## config.mk

```make
export PLATFORM = asap7
export DESIGN_NAME = modmul_4051_digit_seq
export DESIGN_NICKNAME = d
export VERILOG_FILES = /design/src/rtl/modmul_4051_digit_seq.sv
export SDC_FILE = /design/constraint.sdc
export NUM_CORES = 1
export LEC_CHECK = 0
export BUFFER_PORTS_ARGS = -buffer_cell BUFx2_ASAP7_75t_R
export CORE_MARGIN = 1.2
export CORE_UTILIZATION = 45
export CORNER = BC
export CTS_CLUSTER_DIAMETER = 5
export DETAILED_ROUTE_END_ITERATION = 8
export GPL_ROUTABILITY_DRIVEN = 0
export HOLD_SLACK_MARGIN = 5.0
export PLACE_DENSITY = 0.77
export SYNTH_ARGS = -nofsm -noshare
export SYNTH_HDL_FRONTEND = slang
export SYNTH_SLANG_ARGS = --single-unit
```

## constraint.sdc

```tcl
# times in ps, capacitances in fF
create_clock -name clk -period 1080 [get_ports clk]
set_clock_uncertainty 20 [all_clocks]
set_input_delay 54 -clock clk [delete_from_list [all_inputs] [get_ports clk]]
set_output_delay 54 -clock clk [all_outputs]
set_load 0.5 [all_outputs]
```

## src/rtl/modmul_4051_digit_seq.sv

```systemverilog
// rtl/modmul_4051_digit_seq.sv - digit-serial (a*b) mod MOD controller driving an external 3x3 weighted LUT bank
//
// Computes z = (a*b) mod MOD for 12-bit operands. Each operand is split into
// four 3-bit digits. The 16 digit pairs are issued to the external LUT bank one
// per cycle. The LUT returns (a_i*b_j*8^(i+j)) mod MOD, and that value is folded
// into a modular accumulator.
//
// Ports:
//   clk, rst_n           clock (rising edge), asynchronous active-low reset
//   in_valid, in_ready   operand handshake; a, b are sampled only on handshake
//   a, b                 12-bit operands, any value 0..4095
//   out_valid, out_ready result handshake; z is held until accepted
//   z                    result, always < MOD
//   busy                 high whenever the controller is not idle
//   lut_x                {b digit, a digit} presented to the LUT bank
//   lut_sel              LUT weight index i+j (0..6)
//   lut_z                LUT result, LUT_LAT cycles after lut_x/lut_sel change
module modmul_4051_digit_seq #(
  parameter int MOD     = 4051,
  parameter int LUT_LAT = 1
) (
  input  logic        clk,
  input  logic        rst_n,
  input  logic        in_valid,
  output logic        in_ready,
  input  logic [11:0] a,
  input  logic [11:0] b,
  output logic        out_valid,
  input  logic        out_ready,
  output logic [11:0] z,
  output logic        busy,
  output logic [5:0]  lut_x,
  output logic [2:0]  lut_sel,
  input  logic [11:0] lut_z
);

  typedef enum logic [1:0] {IDLE, RUN, DRAIN, DONE} state_t;

  localparam logic [11:0] MOD12      = 12'(MOD);
  localparam logic [12:0] MOD13      = 13'(MOD);
  localparam logic [1:0]  DRAIN_LAST = (LUT_LAT > 0) ? 2'(LUT_LAT - 1) : 2'd0;

  state_t      state;
  logic [11:0] a_r;
  logic [11:0] b_r;
  logic [11:0] acc;
  logic [3:0]  k;
  logic [1:0]  drain_cnt;
  logic [1:0]  issue_pipe;

  logic [11:0] a_red;
  logic [11:0] b_red;
  logic [3:0]  k_nxt;
  logic [12:0] sum;
  logic [11:0] acc_next;
  logic        run_now;
  logic        acc_en;

  function automatic logic [2:0] digit(input logic [11:0] v, input logic [1:0] idx);
    case (idx)
      2'd0:    return v[2:0];
      2'd1:    return v[5:3];
      2'd2:    return v[8:6];
      default: return v[11:9];
    endcase
  endfunction

  // One conditional subtract fully reduces any 12-bit input because
  // 4095 - MOD < MOD for any MOD above 2^11.
  assign a_red = (a >= MOD12) ? a - MOD12 : a;
  assign b_red = (b >= MOD12) ? b - MOD12 : b;

  assign k_nxt   = k + 4'd1;
  assign run_now = (state == RUN);

  // A step issued in cycle c is consumed at the end of cycle c+LUT_LAT.
  // The pipe carries "a step is on lut_x" forward so exactly the 16 issued
  // steps get accumulated, even while DRAIN keeps lut_x parked on step 15.
  always_comb begin
    acc_en = 1'b0;
    case (LUT_LAT)
      0:       acc_en = run_now;
      1:       acc_en = issue_pipe[0];
      default: acc_en = issue_pipe[1];
    endcase
    if (!(state == RUN || state == DRAIN)) acc_en = 1'b0;
  end

  always_comb begin
    sum      = {1'b0, acc} + {1'b0, lut_z};
    acc_next = acc;
    if (acc_en) acc_next = (sum >= MOD13) ? 12'(sum - MOD13) : sum[11:0];
  end

  always_ff @(posedge clk or negedge rst_n) begin
    if (!rst_n) begin
      issue_pipe <= 2'b00;
    end else begin
      issue_pipe <= {issue_pipe[0], run_now};
    end
  end

  always_ff @(posedge clk or negedge rst_n) begin
    if (!rst_n) begin
      state     <= IDLE;
      in_ready  <= 1'b1;
      out_valid <= 1'b0;
      busy      <= 1'b0;
      z         <= 12'd0;
      lut_x     <= 6'd0;
      lut_sel   <= 3'd0;
      a_r       <= 12'd0;
      b_r       <= 12'd0;
      acc       <= 12'd0;
      k         <= 4'd0;
      drain_cnt <= 2'd0;
    end else begin
      acc <= acc_next;
      case (state)
        IDLE: begin
          if (in_valid) begin
            a_r       <= a_red;
            b_r       <= b_red;
            acc       <= 12'd0;
            k         <= 4'd0;
            drain_cnt <= 2'd0;
            // Step 0 goes out on the handshake edge so it is on the bus in cycle 1.
            lut_x     <= {b_red[2:0], a_red[2:0]};
            lut_sel   <= 3'd0;
            in_ready  <= 1'b0;
            busy      <= 1'b1;
            state     <= RUN;
          end
        end
        RUN: begin
          if (k == 4'd15) begin
            if (LUT_LAT == 0) begin
              z         <= acc_next;
              out_valid <= 1'b1;
              state     <= DONE;
            end else begin
              state <= DRAIN;
            end
          end else begin
            k       <= k_nxt;
            lut_x   <= {digit(b_r, k_nxt[1:0]), digit(a_r, k_nxt[3:2])};
            lut_sel <= {1'b0, k_nxt[3:2]} + {1'b0, k_nxt[1:0]};
          end
        end
        DRAIN: begin
          if (drain_cnt == DRAIN_LAST) begin
            // Final accumulate lands on this edge; capture it directly.
            z         <= acc_next;
            out_valid <= 1'b1;
            state     <= DONE;
          end else begin
            drain_cnt <= drain_cnt + 2'd1;
          end
        end
        DONE: begin
          if (out_ready) begin
            out_valid <= 1'b0;
            in_ready  <= 1'b1;
            busy      <= 1'b0;
            state     <= IDLE;
          end
        end
        default: state <= IDLE;
      endcase
    end
  end

endmodule

```

# Word-level counts from Yosys, hierarchy flattened
# Index checks and enable logic that the tools add are counted.
# totals
register_bits	69
in_bits	40
out_inout_bits	24
elab_cells	87
# classes
n_addsub	7
n_lt_le_gt_ge	3
eq_ne	14
muxes	34
reduce_logical	16
# op_table
operator	n
$mux 12	6
$sub 12x12->12 const B	3
$ge 12x12->1 const B	2
$pmux 3 s3	2
$add 12x12->13	1
$ge 13x12->1 const B	1
$mux 2	6
$mux 6	2
$pmux 6 s2	1
$reduce_and 3->1	4
$eq 2x2->1 const B	4
$logic_not 2->1	4
$mux 4	2
$ne 2x2->1 const B	4
$pmux 2 s4	1
$pmux 4 s2	1
$reduce_bool 2->1	4
$eq 2x1->1 const B	3
$mux 1	6
$mux 3	2
$pmux 1 s2	3
$pmux 3 s2	1
$add 4x1->4 const B	1
$eq 4x4->1 const B	1
7 further kinds	9

# Logic depth before layout (Yosys ltp)
# Gate-level depths: netlist of the first run.
# depth
depth_word	6
depth_mapped	14
depth_no_buf	13

# Least setup slack after synthesis of the first run
# No wires, ideal clock.
# synth_timing
path_type	register -> register
from	register acc[0]
to	register z[3]
setup_ps	5.9
arrival_time_ps	363.2
required_ps	1054.1
slack_ps	690.9
stages_incl_launch_ff	15
path_buffers	1
synth_period_minus_slack_ps	389.1
path_cell_list	DFFASRHQNx1 -> INVx2 -> AND2x2 -> FAx1 -> INVx1 -> OA211x2 -> OA31x2 -> OA21x2 -> OR5x1 -> AO211x2 -> OR5x1 -> BUFx6f -> AO21x1 -> OR5x1 -> OA211x2
# synth_via
elab_chain_len	4
word_cells_on_any_way	5
classes_between	add/sub (2); order compare (1); mux (2)
# synth_rtl
element	line_no	source
start: declaration	46	logic [11:0] acc;
start signal: assignment	118	acc <= acc_next;
$add 12x12->13 *	90	sum = {1'b0, acc} + {1'b0, lut_z};
$sub 12x12->12 or $ge 13x12->1 (tied branches)	92	if (acc_en) acc_next = (sum >= MOD13) ? 12'(sum - MOD13) : sum[11:0];
$mux 12 * (2 in series)	92	
end signal: assignment	138	z <= acc_next;
end signal: assignment	153	z <= acc_next;
end: declaration	30	output logic [11:0] z,
# Every way passes the cells marked *; elsewhere a longest branch is shown, timed or not.
# A chain may end at the register's enable or synchronous reset.

# Final worst setup path of the first run
# Ends and elaborated chain as after synthesis.

==> flow_results.xml, run 1 <==
<?xml version="1.0" encoding="UTF-8"?>
<metrics>
  <group name="status">
    <metric name="status" unit="">finished clean</metric>
  </group>
  <group name="timing">
    <metric name="timing.final.crit_share" unit="">0.385</metric>
    <metric name="finalHoldViolCount" unit="">0</metric>
    <metric name="timing.fmax" unit="MHz">2410</metric>
    <metric name="worst-slew-pin-transition" unit="ps">250</metric>
    <metric name="setup_viol" unit="">0</metric>
    <metric name="grt_setup_unrepaired" unit="">no</metric>
    <metric name="timing.max_slew.rel_slack" unit="">0.220</metric>
    <metric name="timing.final.crit_period" unit="ps">416</metric>
    <metric name="final_max_slew_viol_count" unit="">0</metric>
    <metric name="aggregate_negative_setup_slack" unit="ps">0</metric>
  </group>
  <group name="cells_and_area">
    <metric name="postLayoutCoreUtil" unit="">0.524</metric>
    <metric name="final_net_count" unit="">728</metric>
    <metric name="area.growth.synth_to_final" unit="%">14.4</metric>
    <metric name="antenna_cells_inserted" unit="">0</metric>
    <metric name="final_layout_size_suffix_gt1_frac" unit="">0.360</metric>
  </group>
  <group name="cts">
    <metric name="post-cts-setup-buffer-count" unit="">0</metric>
    <metric name="hold_buffers" unit="">1</metric>
    <metric name="cts.clk_slew.worst_paths" unit="ps">18</metric>
    <metric name="ctsLongestPathBuffers" unit="">2</metric>
    <metric name="buffer_cell_driving_the_clock_tree_root" unit="">BUFx4</metric>
    <metric name="cts.repair.resized" unit="">0</metric>
    <metric name="tritoncts" unit="">done</metric>
    <metric name="clkLatencyLatePin" unit="ps">48</metric>
    <metric name="ctsHtreeMaxLevel" unit="">3</metric>
    <metric name="cts.sink_count" unit="">69</metric>
    <metric name="numCtsBuffers" unit="">9</metric>
  </group>
  <group name="floorplan">
    <metric name="starting_utilization_of_the_core_area" unit="">0.458</metric>
    <metric name="fp-row-count" unit="">47</metric>
    <metric name="floorplan.die.height" unit="um">15.3</metric>
    <metric name="die_w" unit="um">15.3</metric>
    <metric name="pin_count" unit="">64</metric>
    <metric name="coreArea" unit="sq um">162</metric>
    <metric name="die_area" unit="sq um">233</metric>
  </group>
  <group name="global_routing">
    <metric name="global_route_wire_length_before_repair" unit="um">2500</metric>
    <metric name="via_count_of_the_first_global_routing_pass" unit="">5292</metric>
    <metric name="grt_max_degree" unit="">44</metric>
    <metric name="grt_util_all_layers" unit="">0.0823</metric>
    <metric name="grt-ovfl-total" unit="">0</metric>
  </group>
  <group name="logic_synthesis">
    <metric name="mappedNetlistArea" unit="sq um">74.4</metric>
    <metric name="yosys.area_share.simple" unit="">0.218</metric>
    <metric name="number_of_storage_elements_in_the_synthesis_netlist" unit="">69</metric>
    <metric name="synth-compound-area-share" unit="">0.265</metric>
    <metric name="synth_common_cells" unit="">INVx1, DFFASRHQNx1, AO21x1</metric>
    <metric name="synth_cell_types" unit="">44</metric>
    <metric name="synth.most_common_cell" unit="">INVx1</metric>
    <metric name="asyncSetResetFlopFracSynth" unit="">1.00</metric>
    <metric name="yosysWarnings" unit="">1</metric>
    <metric name="syn_avg_cell_area" unit="sq um">0.132</metric>
    <metric name="post_synth_main_area_contributors" unit="">DFFASRHQNx1, AO21x1, XNOR2x2</metric>
    <metric name="synth.yosys.seq_area_share" unit="">0.352</metric>
    <metric name="netlist_instances" unit="">563</metric>
    <metric name="synth_comb_area_leader" unit="">compound AO/OA/AOI/OAI gates</metric>
    <metric name="yosysTopAreaCellShare" unit="">0.352</metric>
    <metric name="dominantRegCellSynth" unit="">DFFASRHQNx1</metric>
    <metric name="yosys.area_share.xor_xnor" unit="">0.0802</metric>
    <metric name="synth_top_cell_by_area" unit="">DFFASRHQNx1</metric>
    <metric name="adder_cell_area_share_of_the_yosys_netlist" unit="">0.0169</metric>
  </group>
  <group name="pwr">
    <metric name="vdd_ir_drop_max" unit="V">0.00158</metric>
    <metric name="power_leakage" unit="nW">45.1</metric>
    <metric name="powerDensity" unit="mW/mm^2">8550</metric>
  </group>
  <group name="placed_design">
    <metric name="portBuffers" unit="">63</metric>
    <metric name="hpwl" unit="um">1150</metric>
  </group>
  <group name="routing">
    <metric name="routed_via_density" unit="">7.07</metric>
    <metric name="initialDrtViolationCount" unit="">214</metric>
    <metric name="detail_route.wirelength" unit="um">1530</metric>
    <metric name="num_vias" unit="">5560</metric>
    <metric name="remaining_drc_errors" unit="">0</metric>
    <metric name="drt_pass1_iterations" unit="">4</metric>
    <metric name="route.detailed.wl_per_inst" unit="um">1.94</metric>
    <metric name="detail-route-antenna-nets" unit="">0</metric>
  </group>
  <group name="critical_path">
    <metric name="max_stage_delay" unit="ps">52</metric>
    <metric name="critical_path_peak_fanout" unit="">8</metric>
    <metric name="worstSetupPathType" unit="">reg2reg</metric>
    <metric name="critPathRequiredTime" unit="ps">1104</metric>
    <metric name="timing.critical_path.to_type" unit="">flop</metric>
    <metric name="crit_chain" unit="">INVx2 -&gt; AND2x2 -&gt; FAx1 -&gt; INVx1 -&gt; OA211x2 -&gt; OA31x2 -&gt; OA21x2 -&gt; OR5x1 -&gt; AO211x2 -&gt; OR5x1 -&gt; AO21x1 -&gt; OR5x1 -&gt; OA211x2</metric>
    <metric name="setup.worst_path.start_class" unit="">flop</metric>
    <metric name="cp.arrival" unit="ps">440</metric>
    <metric name="crit_top_cell" unit="">OR5x1</metric>
    <metric name="critical-path-slowest-cell" unit="">OR5x1</metric>
  </group>
  <group name="worst_hold_path">
    <metric name="timing.hold.worst.class" unit="">in2reg</metric>
  </group>
  <group name="job">
    <metric name="drv_cap" unit="">0</metric>
  </group>
</metrics>
==> cell families (layout without fill, tap and decap cells) <==
kind of cell | count (synthesis) | after routing
AND/OR/NAND/NOR | 175 | 175
AO/OA/AOI/OAI | 173 | 173
buffers and inverters | 99 | 160
flip-flops | 69 | 69
XOR/XNOR | 37 | 37
adder cells (fa/ha/maj) | 9 | 9
other | 1 | 69
==> layout make-up <==
| type | instances | area, sq um |
|---|---|---|
| fillers | 862 | 77.3 |
| clock inverters | 4 | 0.365 |
| clock buffers | 12 | 1.40 |
| tie cells | 69 | 3.02 |
| inverters | 77 | 3.40 |
| flip-flops and latches | 69 | 26.2 |
| repair buffers | 67 | 4.90 |
| well taps | 94 | 2.74 |
| multi-input cells | 394 | 43.1 |
==> path summary, 6_finish.rpt <==
| kind | endpoint | depth (start not counted) | start | slack, ps |
|---|---|---|---|---|
| max | z[3] | 13 | acc[0] | 664 |
| min | b_r[9] | 3 | b[9] | 7 |
| max reg2reg | z[3] | 13 | acc[0] | 664 |
| min reg2reg | in_ready | 1 | in_ready | 19 |
| max in group asynchronous | in_ready | 3 | rst_n | 922 |
| min in group asynchronous | a_r[4] | 2 | rst_n | 7 |
==> report_power, final <==
| part | internal [mW] | total, mW | switching (mW) |
|---|---|---|---|
| combinational | 0.234 | 0.455 | 0.221 |
| clock | 0.0338 | 0.0718 | 0.0379 |
| sequential | 0.160 | 0.201 | 0.0408 |
| total | 0.428 | 0.727 | 0.299 |
==> state kept, by name, indices dropped and copies added, names as in the netlist <==
register	count
b_r	12
in_ready	1
lut_x	6
lut_sel	3
acc	12
busy	1
z	12
drain_cnt	2
state	2
issue_pipe	1
a_r	12
out_valid	1
k	4
==> per-stage QoR <==
stage	worst slack [ps]	hold slack, ps	power [mW]	cells	area (sq um)
2_1_floorplan	691	8.21	0.599	631	77.4
3_3_place_gp	657	18.4	0.650	767	83.1
3_5_place_dp	653	19.3	0.656	767	83.1
4_1_cts	666	5.21	0.728	784	84.9
5_1_grt	655	5.01	0.754	786	85.1
6_report	664	6.66	0.727	786	85.1
==> worst max-delay path: cells and delay by family, from the launching register on <==
kind | cells | cell delay, ps
buffers and inverters | 2 | 26
AO/OA/AOI/OAI | 6 | 152
AND/OR/NAND/NOR | 4 | 140
adder cells (fa/ha/maj) | 1 | 21
flip-flops | 1 | 51
==> cell usage in the layout, fill, tap and decap left out, types with 24 or more instances in the layout <==
cell type / n
TIEHIx1: 69
OR3x1: 24
OA21x2: 39
NAND2x1: 34
AND2x2: 34
BUFx2: 67
XNOR2x2: 25
INVx1: 75
DFFASRHQNx1: 69
AND3x1: 35
AO21x1: 53
==> routing by layer <==
layer,up-vias,global-route usage,share of wire,wire (um)
M1,2123,-,-,-
M2,3084,0.176,0.36,551
M3,310,0.179,0.53,803
M4,43,0.0216,0.092,141
M5,0,0.0203,0.022,33
M6,0,0,0,0
M7,-,0,0,0
Power figures use the tool's default switching activity.
==> inputs of run 2 (changes only) <==
--- a/config.mk
+++ b/config.mk
@@ -13,7 +13,7 @@
 export DETAILED_ROUTE_END_ITERATION = 8
 export GPL_ROUTABILITY_DRIVEN = 0
 export HOLD_SLACK_MARGIN = 5.0
-export PLACE_DENSITY = 0.77
+export PLACE_DENSITY = 0.79
 export SYNTH_ARGS = -nofsm -noshare
 export SYNTH_HDL_FRONTEND = slang
 export SYNTH_SLANG_ARGS = --single-unit
==> constraint.sdc (replaced) <==
# times in ps, capacitances in fF
create_clock -name clk -period 335 [get_ports clk]
set_clock_uncertainty 20 [all_clocks]
set_input_delay 16.75 -clock clk [delete_from_list [all_inputs] [get_ports clk]]
set_output_delay 16.75 -clock clk [all_outputs]
set_load 0.5 [all_outputs]
==> run 2 against run 1 <==
The flow now finishes with violations (negative setup slack). Setup slack lost 700 ps. Sequential share of layout area is 3.7 points lower. Count of clock-buffer cells in the layout grew 2. First-iteration DRC count fell by 5.6%. Critical endpoint is now acc[7]. Largest power group unchanged.
==> flow_results.xml, run 2 (same netlist as run 1, synthesis figures left out) <==
<?xml version="1.0" encoding="UTF-8"?>
<metrics>
  <group name="status">
    <metric name="status" unit="">finished with violations</metric>
    <metric name="violations" unit="">negative setup slack</metric>
  </group>
  <group name="timing">
    <metric name="fin_worst_hold_slack" unit="ps">4.58</metric>
    <metric name="timing.max_slew.rel_slack" unit="">0.562</metric>
    <metric name="final_max_slew_viol_count" unit="">0</metric>
    <metric name="worst-slew-pin-transition" unit="ps">140</metric>
    <metric name="grt_setup_unrepaired" unit="">yes</metric>
    <metric name="fin_ws" unit="ps">-32.2</metric>
    <metric name="aggregate_negative_setup_slack" unit="ps">-522</metric>
    <metric name="finalHoldViolCount" unit="">0</metric>
    <metric name="timing.final.crit_period" unit="ps">367</metric>
    <metric name="timing.fmax" unit="MHz">2720</metric>
    <metric name="timing.final.crit_share" unit="">1.10</metric>
    <metric name="setup_viol" unit="">24</metric>
  </group>
  <group name="cells_and_area">
    <metric name="final_net_count" unit="">865</metric>
    <metric name="most-common-layout-cells" unit="">BUFx2, INVx1, DFFASRHQNx1, TIEHIx1, AO21x1</metric>
    <metric name="final_layout_size_suffix_gt1_frac" unit="">0.472</metric>
    <metric name="fill_cells" unit="">754</metric>
    <metric name="design_area" unit="sq um">96.6</metric>
    <metric name="antenna_cells_inserted" unit="">0</metric>
    <metric name="area.growth.synth_to_final" unit="%">29.9</metric>
    <metric name="mostFrequentLayoutCell" unit="">BUFx2</metric>
  </group>
  <group name="pwr">
    <metric name="p_sw" unit="mW">1.03</metric>
    <metric name="clkPwrFrac" unit="">0.096</metric>
    <metric name="vdd_ir_drop_max" unit="V">0.00633</metric>
    <metric name="cell_internal_pwr" unit="mW">1.60</metric>
    <metric name="power.share.switching" unit="">0.392</metric>
    <metric name="powerDensity" unit="mW/mm^2">27200</metric>
    <metric name="pwr-share-comb" unit="">0.665</metric>
    <metric name="p_total" unit="mW">2.63</metric>
    <metric name="power_leakage" unit="nW">54.4</metric>
    <metric name="power.share.sequential" unit="">0.240</metric>
  </group>
  <group name="routing">
    <metric name="wire_length_on_m3" unit="um">1000</metric>
    <metric name="num_vias" unit="">6320</metric>
    <metric name="routed_via_density" unit="">6.85</metric>
    <metric name="drt_pass1_iterations" unit="">4</metric>
    <metric name="detail_route.wirelength" unit="um">1800</metric>
    <metric name="detail-route-antenna-nets" unit="">0</metric>
    <metric name="wl_m4" unit="um">170</metric>
    <metric name="remaining_drc_errors" unit="">0</metric>
    <metric name="initialDrtViolationCount" unit="">202</metric>
    <metric name="wl_m2" unit="um">573</metric>
    <metric name="route.detailed.wl_per_inst" unit="um">1.95</metric>
  </group>
  <group name="cts">
    <metric name="numCtsBuffers" unit="">9</metric>
    <metric name="buffer_cell_driving_the_clock_tree_root" unit="">BUFx4</metric>
    <metric name="cts.sink_count" unit="">69</metric>
    <metric name="tritoncts" unit="">done</metric>
    <metric name="clkLatencyLatePin" unit="ps">47</metric>
    <metric name="ctsHtreeMaxLevel" unit="">3</metric>
    <metric name="cts.clk_slew.worst_paths" unit="ps">18</metric>
    <metric name="ctsLongestPathBuffers" unit="">2</metric>
  </group>
  <group name="global_routing">
    <metric name="grt_util_all_layers" unit="">0.0964</metric>
    <metric name="global_route_wire_length_before_repair" unit="um">2900</metric>
    <metric name="via_count_of_the_first_global_routing_pass" unit="">6182</metric>
    <metric name="grt-ovfl-total" unit="">0</metric>
    <metric name="grt_max_degree" unit="">42</metric>
  </group>
  <group name="worst_hold_path">
    <metric name="timing.hold.worst.class" unit="">in2async</metric>
  </group>
  <group name="floorplan">
    <metric name="pin_count" unit="">64</metric>
    <metric name="coreArea" unit="sq um">162</metric>
    <metric name="die_area" unit="sq um">233</metric>
    <metric name="floorplan.die.height" unit="um">15.3</metric>
    <metric name="fp-row-count" unit="">47</metric>
    <metric name="die_w" unit="um">15.3</metric>
    <metric name="starting_utilization_of_the_core_area" unit="">0.458</metric>
  </group>
  <group name="placed_design">
    <metric name="portBuffers" unit="">63</metric>
    <metric name="post-place-ws" unit="ps">-31.8</metric>
    <metric name="place_area" unit="sq um">86.7</metric>
    <metric name="hpwl" unit="um">1250</metric>
  </group>
  <group name="job">
    <metric name="drv_cap" unit="">0</metric>
  </group>
  <group name="critical_path">
    <metric name="setup.worst_path.start_class" unit="">flop</metric>
    <metric name="worstSetupPathType" unit="">reg2reg</metric>
    <metric name="critical_path_peak_fanout" unit="">5</metric>
    <metric name="cp.arrival" unit="ps">381</metric>
    <metric name="timing.critical_path.to_type" unit="">flop</metric>
    <metric name="critPathRequiredTime" unit="ps">349</metric>
  </group>
</metrics>
run 2: cell count changes in the layout (fill, tap and decap cells not counted), sizes merged:
cell  before  now
MAJ        8    9
INV       81   79
BUF       79  217
run 2: power groups by stage:
stage | combinational, mW | clock (mW) | sequential [mW]
6_report | 1.75 | 0.252 | 0.630
5_1_grt | 1.81 | 0.263 | 0.640
4_1_cts | 1.73 | 0.253 | 0.630
3_5_place_dp | 1.63 | 0 | 0.637
3_3_place_gp | 1.61 | 0 | 0.634
2_1_floorplan | 1.33 | 0 | 0.612
run 2: final timing paths:
check                          from       end  slack, ps  depth (start not counted)
setup / recovery             acc[0]    acc[7]        -32                         14
hold / removal                rst_n  in_ready          5                          6
setup reg to reg             acc[0]    acc[7]        -32                         14
hold reg to reg            in_ready  in_ready         19                          1
max in group asynchronous     rst_n    acc[9]        228                          6
min in group clk              b[10]   b_r[10]          7                          6
run 2: through the flow:
stage,cells,utilization
6_report,923,0.595
5_1_grt,923,0.595
4_1_cts,922,0.594
3_5_place_dp,804,0.534
3_3_place_gp,804,0.534
2_1_floorplan,631,-
run 2: critical path: stages, from the launching register on:
cell and delay (ps):
DFFASRHQNx1 47, INVx2 8, AND2x4 15, FAx1 18
INVx1 13, OA211x2 33, OA31x2 22, OA21x2 18
OR5x1 30, BUFx3 17, AOI211x1 14, AND5x2 31
OA21x2 22, AO32x1 23, AND3x1 19
run 2: layer usage:
layer	global-route usage	part of all wire
M4	0.0209	0.095
M3	0.225	0.56
M6	0	0
M7	0	0
M2	0.192	0.32
M5	0.0237	0.027
run 2: area by class of cell:
type                    instances  area, sq um  share of cell area
clock inverters                 2        0.146             0.00151
repair buffers                203         15.6               0.162
clock buffers                  14         1.85              0.0192
flip-flops and latches         69         26.2               0.271
multi-input cells             395         43.7               0.452
tie cells                      69         3.02              0.0312
inverters                      77         3.40              0.0352
well taps                      94         2.74              0.0284
run 2: what timing repair did:
item | CTS | global route
gates resized for setup | 4 | 1
hold buffers | 94 | 0
hold endpoints to repair | 82 | 0
setup buffers | 8 | 2
cloned | 1 | 0
endpoints found under the setup margin | 24 | 24
pin swaps | 23 | 12
==> inputs of run 3 (changes only) <==
--- a/config.mk
+++ b/config.mk
@@ -13,7 +13,7 @@
 export DETAILED_ROUTE_END_ITERATION = 8
 export GPL_ROUTABILITY_DRIVEN = 0
 export HOLD_SLACK_MARGIN = 5.0
-export PLACE_DENSITY = 0.79
+export PLACE_DENSITY_LB_ADDON = 0.3
 export SYNTH_ARGS = -nofsm -noshare
 export SYNTH_HDL_FRONTEND = slang
 export SYNTH_SLANG_ARGS = --single-unit
==> run 3 against run 2 <==
The flow still finishes with violations (negative setup slack). Non-clock buffer count rose by 5. Clock power fell by 20%. Combinational power barely moved. Wire length fell by 3.5%. Total power fell by 2.8%. Maximum frequency rose by 0.17%. Cell count rose by 0.43%.
==> flow_results.xml, run 3 (same netlist as run 1, synthesis figures left out) <==
<?xml version="1.0" encoding="UTF-8"?>
<metrics>
  <group name="status">
    <metric name="status" unit="">finished with violations</metric>
    <metric name="violations" unit="">negative setup slack</metric>
  </group>
  <group name="cts">
    <metric name="ctsHtreeMaxLevel" unit="">3</metric>
    <metric name="clkLatencyLatePin" unit="ps">49</metric>
    <metric name="cts.clk_slew.worst_paths" unit="ps">16</metric>
    <metric name="buffer_cell_driving_the_clock_tree_root" unit="">BUFx4</metric>
    <metric name="cts.sink_count" unit="">69</metric>
    <metric name="tritoncts" unit="">done</metric>
    <metric name="numCtsBuffers" unit="">9</metric>
    <metric name="ctsLongestPathBuffers" unit="">2</metric>
  </group>
  <group name="timing">
    <metric name="grt_setup_unrepaired" unit="">yes</metric>
    <metric name="timing.fmax" unit="MHz">2730</metric>
    <metric name="final_max_slew_viol_count" unit="">0</metric>
    <metric name="setup_viol" unit="">24</metric>
    <metric name="aggregate_negative_setup_slack" unit="ps">-553</metric>
    <metric name="finalHoldViolCount" unit="">0</metric>
    <metric name="worst-slew-pin-transition" unit="ps">86.4</metric>
    <metric name="timing.final.crit_period" unit="ps">367</metric>
    <metric name="timing.max_slew.rel_slack" unit="">0.730</metric>
    <metric name="fin_ws" unit="ps">-31.6</metric>
    <metric name="timing.final.crit_share" unit="">1.09</metric>
  </group>
  <group name="critical_path">
    <metric name="critical_path_peak_fanout" unit="">4</metric>
    <metric name="worstSetupPathType" unit="">reg2reg</metric>
    <metric name="timing.critical_path.to_type" unit="">flop</metric>
    <metric name="critPathRequiredTime" unit="ps">351</metric>
    <metric name="critical-path-slowest-cell" unit="">DFFASRHQNx1</metric>
    <metric name="crit_chain" unit="">INVx2 -&gt; AND2x4 -&gt; FAx1 -&gt; INVx1 -&gt; OA211x2 -&gt; OA31x2 -&gt; OA21x2 -&gt; OR5x1 -&gt; AO211x2 -&gt; OR5x1 -&gt; BUFx3 -&gt; AOI21x1 -&gt; XNOR2x2 -&gt; OA21x2</metric>
    <metric name="cp.arrival" unit="ps">382</metric>
    <metric name="max_stage_delay" unit="ps">46</metric>
    <metric name="setup.worst_path.start_class" unit="">flop</metric>
  </group>
  <group name="floorplan">
    <metric name="die_w" unit="um">15.3</metric>
    <metric name="starting_utilization_of_the_core_area" unit="">0.458</metric>
    <metric name="coreArea" unit="sq um">162</metric>
    <metric name="die_area" unit="sq um">233</metric>
    <metric name="pin_count" unit="">64</metric>
    <metric name="floorplan.die.height" unit="um">15.3</metric>
    <metric name="fp-row-count" unit="">47</metric>
  </group>
  <group name="routing">
    <metric name="num_vias" unit="">6273</metric>
    <metric name="detail-route-antenna-nets" unit="">0</metric>
    <metric name="initialDrtViolationCount" unit="">92</metric>
    <metric name="remaining_drc_errors" unit="">0</metric>
    <metric name="detail_route.wirelength" unit="um">1730</metric>
    <metric name="drt_pass1_iterations" unit="">4</metric>
    <metric name="route.detailed.wl_per_inst" unit="um">1.87</metric>
    <metric name="routed_via_density" unit="">6.77</metric>
  </group>
  <group name="worst_hold_path">
    <metric name="timing.hold.worst.class" unit="">in2reg</metric>
  </group>
  <group name="cells_and_area">
    <metric name="area.growth.synth_to_final" unit="%">29.4</metric>
    <metric name="most-common-layout-cells" unit="">BUFx2, INVx1, DFFASRHQNx1, TIEHIx1, AO21x1</metric>
    <metric name="antenna_cells_inserted" unit="">0</metric>
    <metric name="fin_cells" unit="">927</metric>
    <metric name="final_layout_size_suffix_gt1_frac" unit="">0.474</metric>
    <metric name="design_area" unit="sq um">96.3</metric>
    <metric name="final_net_count" unit="">869</metric>
    <metric name="mostFrequentLayoutCell" unit="">BUFx2</metric>
  </group>
  <group name="pwr">
    <metric name="powerDensity" unit="mW/mm^2">26500</metric>
    <metric name="power_leakage" unit="nW">53.8</metric>
    <metric name="vdd_ir_drop_max" unit="V">0.00609</metric>
  </group>
  <group name="job">
    <metric name="drv_cap" unit="">0</metric>
  </group>
  <group name="global_routing">
    <metric name="grt-ovfl-total" unit="">0</metric>
    <metric name="grt_util_all_layers" unit="">0.0937</metric>
    <metric name="via_count_of_the_first_global_routing_pass" unit="">6011</metric>
    <metric name="grt_max_degree" unit="">46</metric>
    <metric name="global_route_wire_length_before_repair" unit="um">2810</metric>
  </group>
  <group name="placed_design">
    <metric name="hpwl" unit="um">1230</metric>
    <metric name="place_area" unit="sq um">87.0</metric>
    <metric name="numPlacedInstances" unit="">808</metric>
    <metric name="portBuffers" unit="">63</metric>
  </group>
</metrics>
[run 3: cell count changes in the layout (fill, tap and decap cells not counted), sizes merged]
cell / delta
MAJ: -1
BUF: +2
INV: +3
[run 3: critical path, delay by kind of cell (launching register included)]
family	cells	cell delay, ps
AND/OR/NAND/NOR	3	85
adder cells (fa/ha/maj)	1	19
buffers and inverters	3	42
XOR/XNOR	1	23
AO/OA/AOI/OAI	6	118
flip-flops	1	46
[run 3: layer usage]
layer  track usage  wire length (um)  part of all wire
M7               0                 0                 0
M4          0.0255               156             0.090
M5          0.0170                33             0.019
M6               0                 0                 0
M3           0.217               956              0.55
M2           0.189               587              0.34
[run 3: timing repair]
item	CTS	global route
hold endpoints to repair	77	1
setup buffers	3	0
endpoints found under the setup margin	24	24
hold buffers	99	1
resized for setup	4	0
pin swaps	11	7
[run 3: final cells by class]
type	instances	area, sq um
inverters	77	3.40
flip-flops and latches	69	26.2
clock buffers	11	1.06
clock inverters	5	0.437
multi-input cells	394	43.5
tie cells	69	3.02
well taps	94	2.74
repair buffers	208	15.9
fillers	821	66.1
[run 3: per-stage QoR]
step / hold slack [ps] / power [mW] / util / setup slack (ps)
floorplan: -29.0 / 1.94 / - / -40.5
global placement: 10.4 / 2.26 / 0.536 / -27.9
detailed placement: 10.6 / 2.27 / 0.536 / -32.5
CTS: 5.07 / 2.55 / 0.592 / -33.5
global route: 5.28 / 2.65 / 0.593 / -39.2
finish: 7.10 / 2.56 / 0.593 / -31.6
[run 3: path summary, 6_finish.rpt]
check	startpoint	endpoint	slack, ps	cells past startpoint
worst max register to register	acc[0]	acc[4]	-32	14
worst min register to register	in_ready	in_ready	19	1
worst max-delay path	acc[0]	acc[4]	-32	14
min in group asynchronous	rst_n	z[7]	14	6
max in group asynchronous	rst_n	in_ready	237	6
worst min-delay path	a[8]	a_r[8]	7	6
[run 3: power by group]
group	leakage, nW	total [mW]	switching [mW]	internal, mW
sequential	7.96	0.631	0.115	0.517
combinational	44.7	1.72	0.792	0.931
clock	1.10	0.202	0.121	0.0809
total	53.8	2.56	1.03	1.53
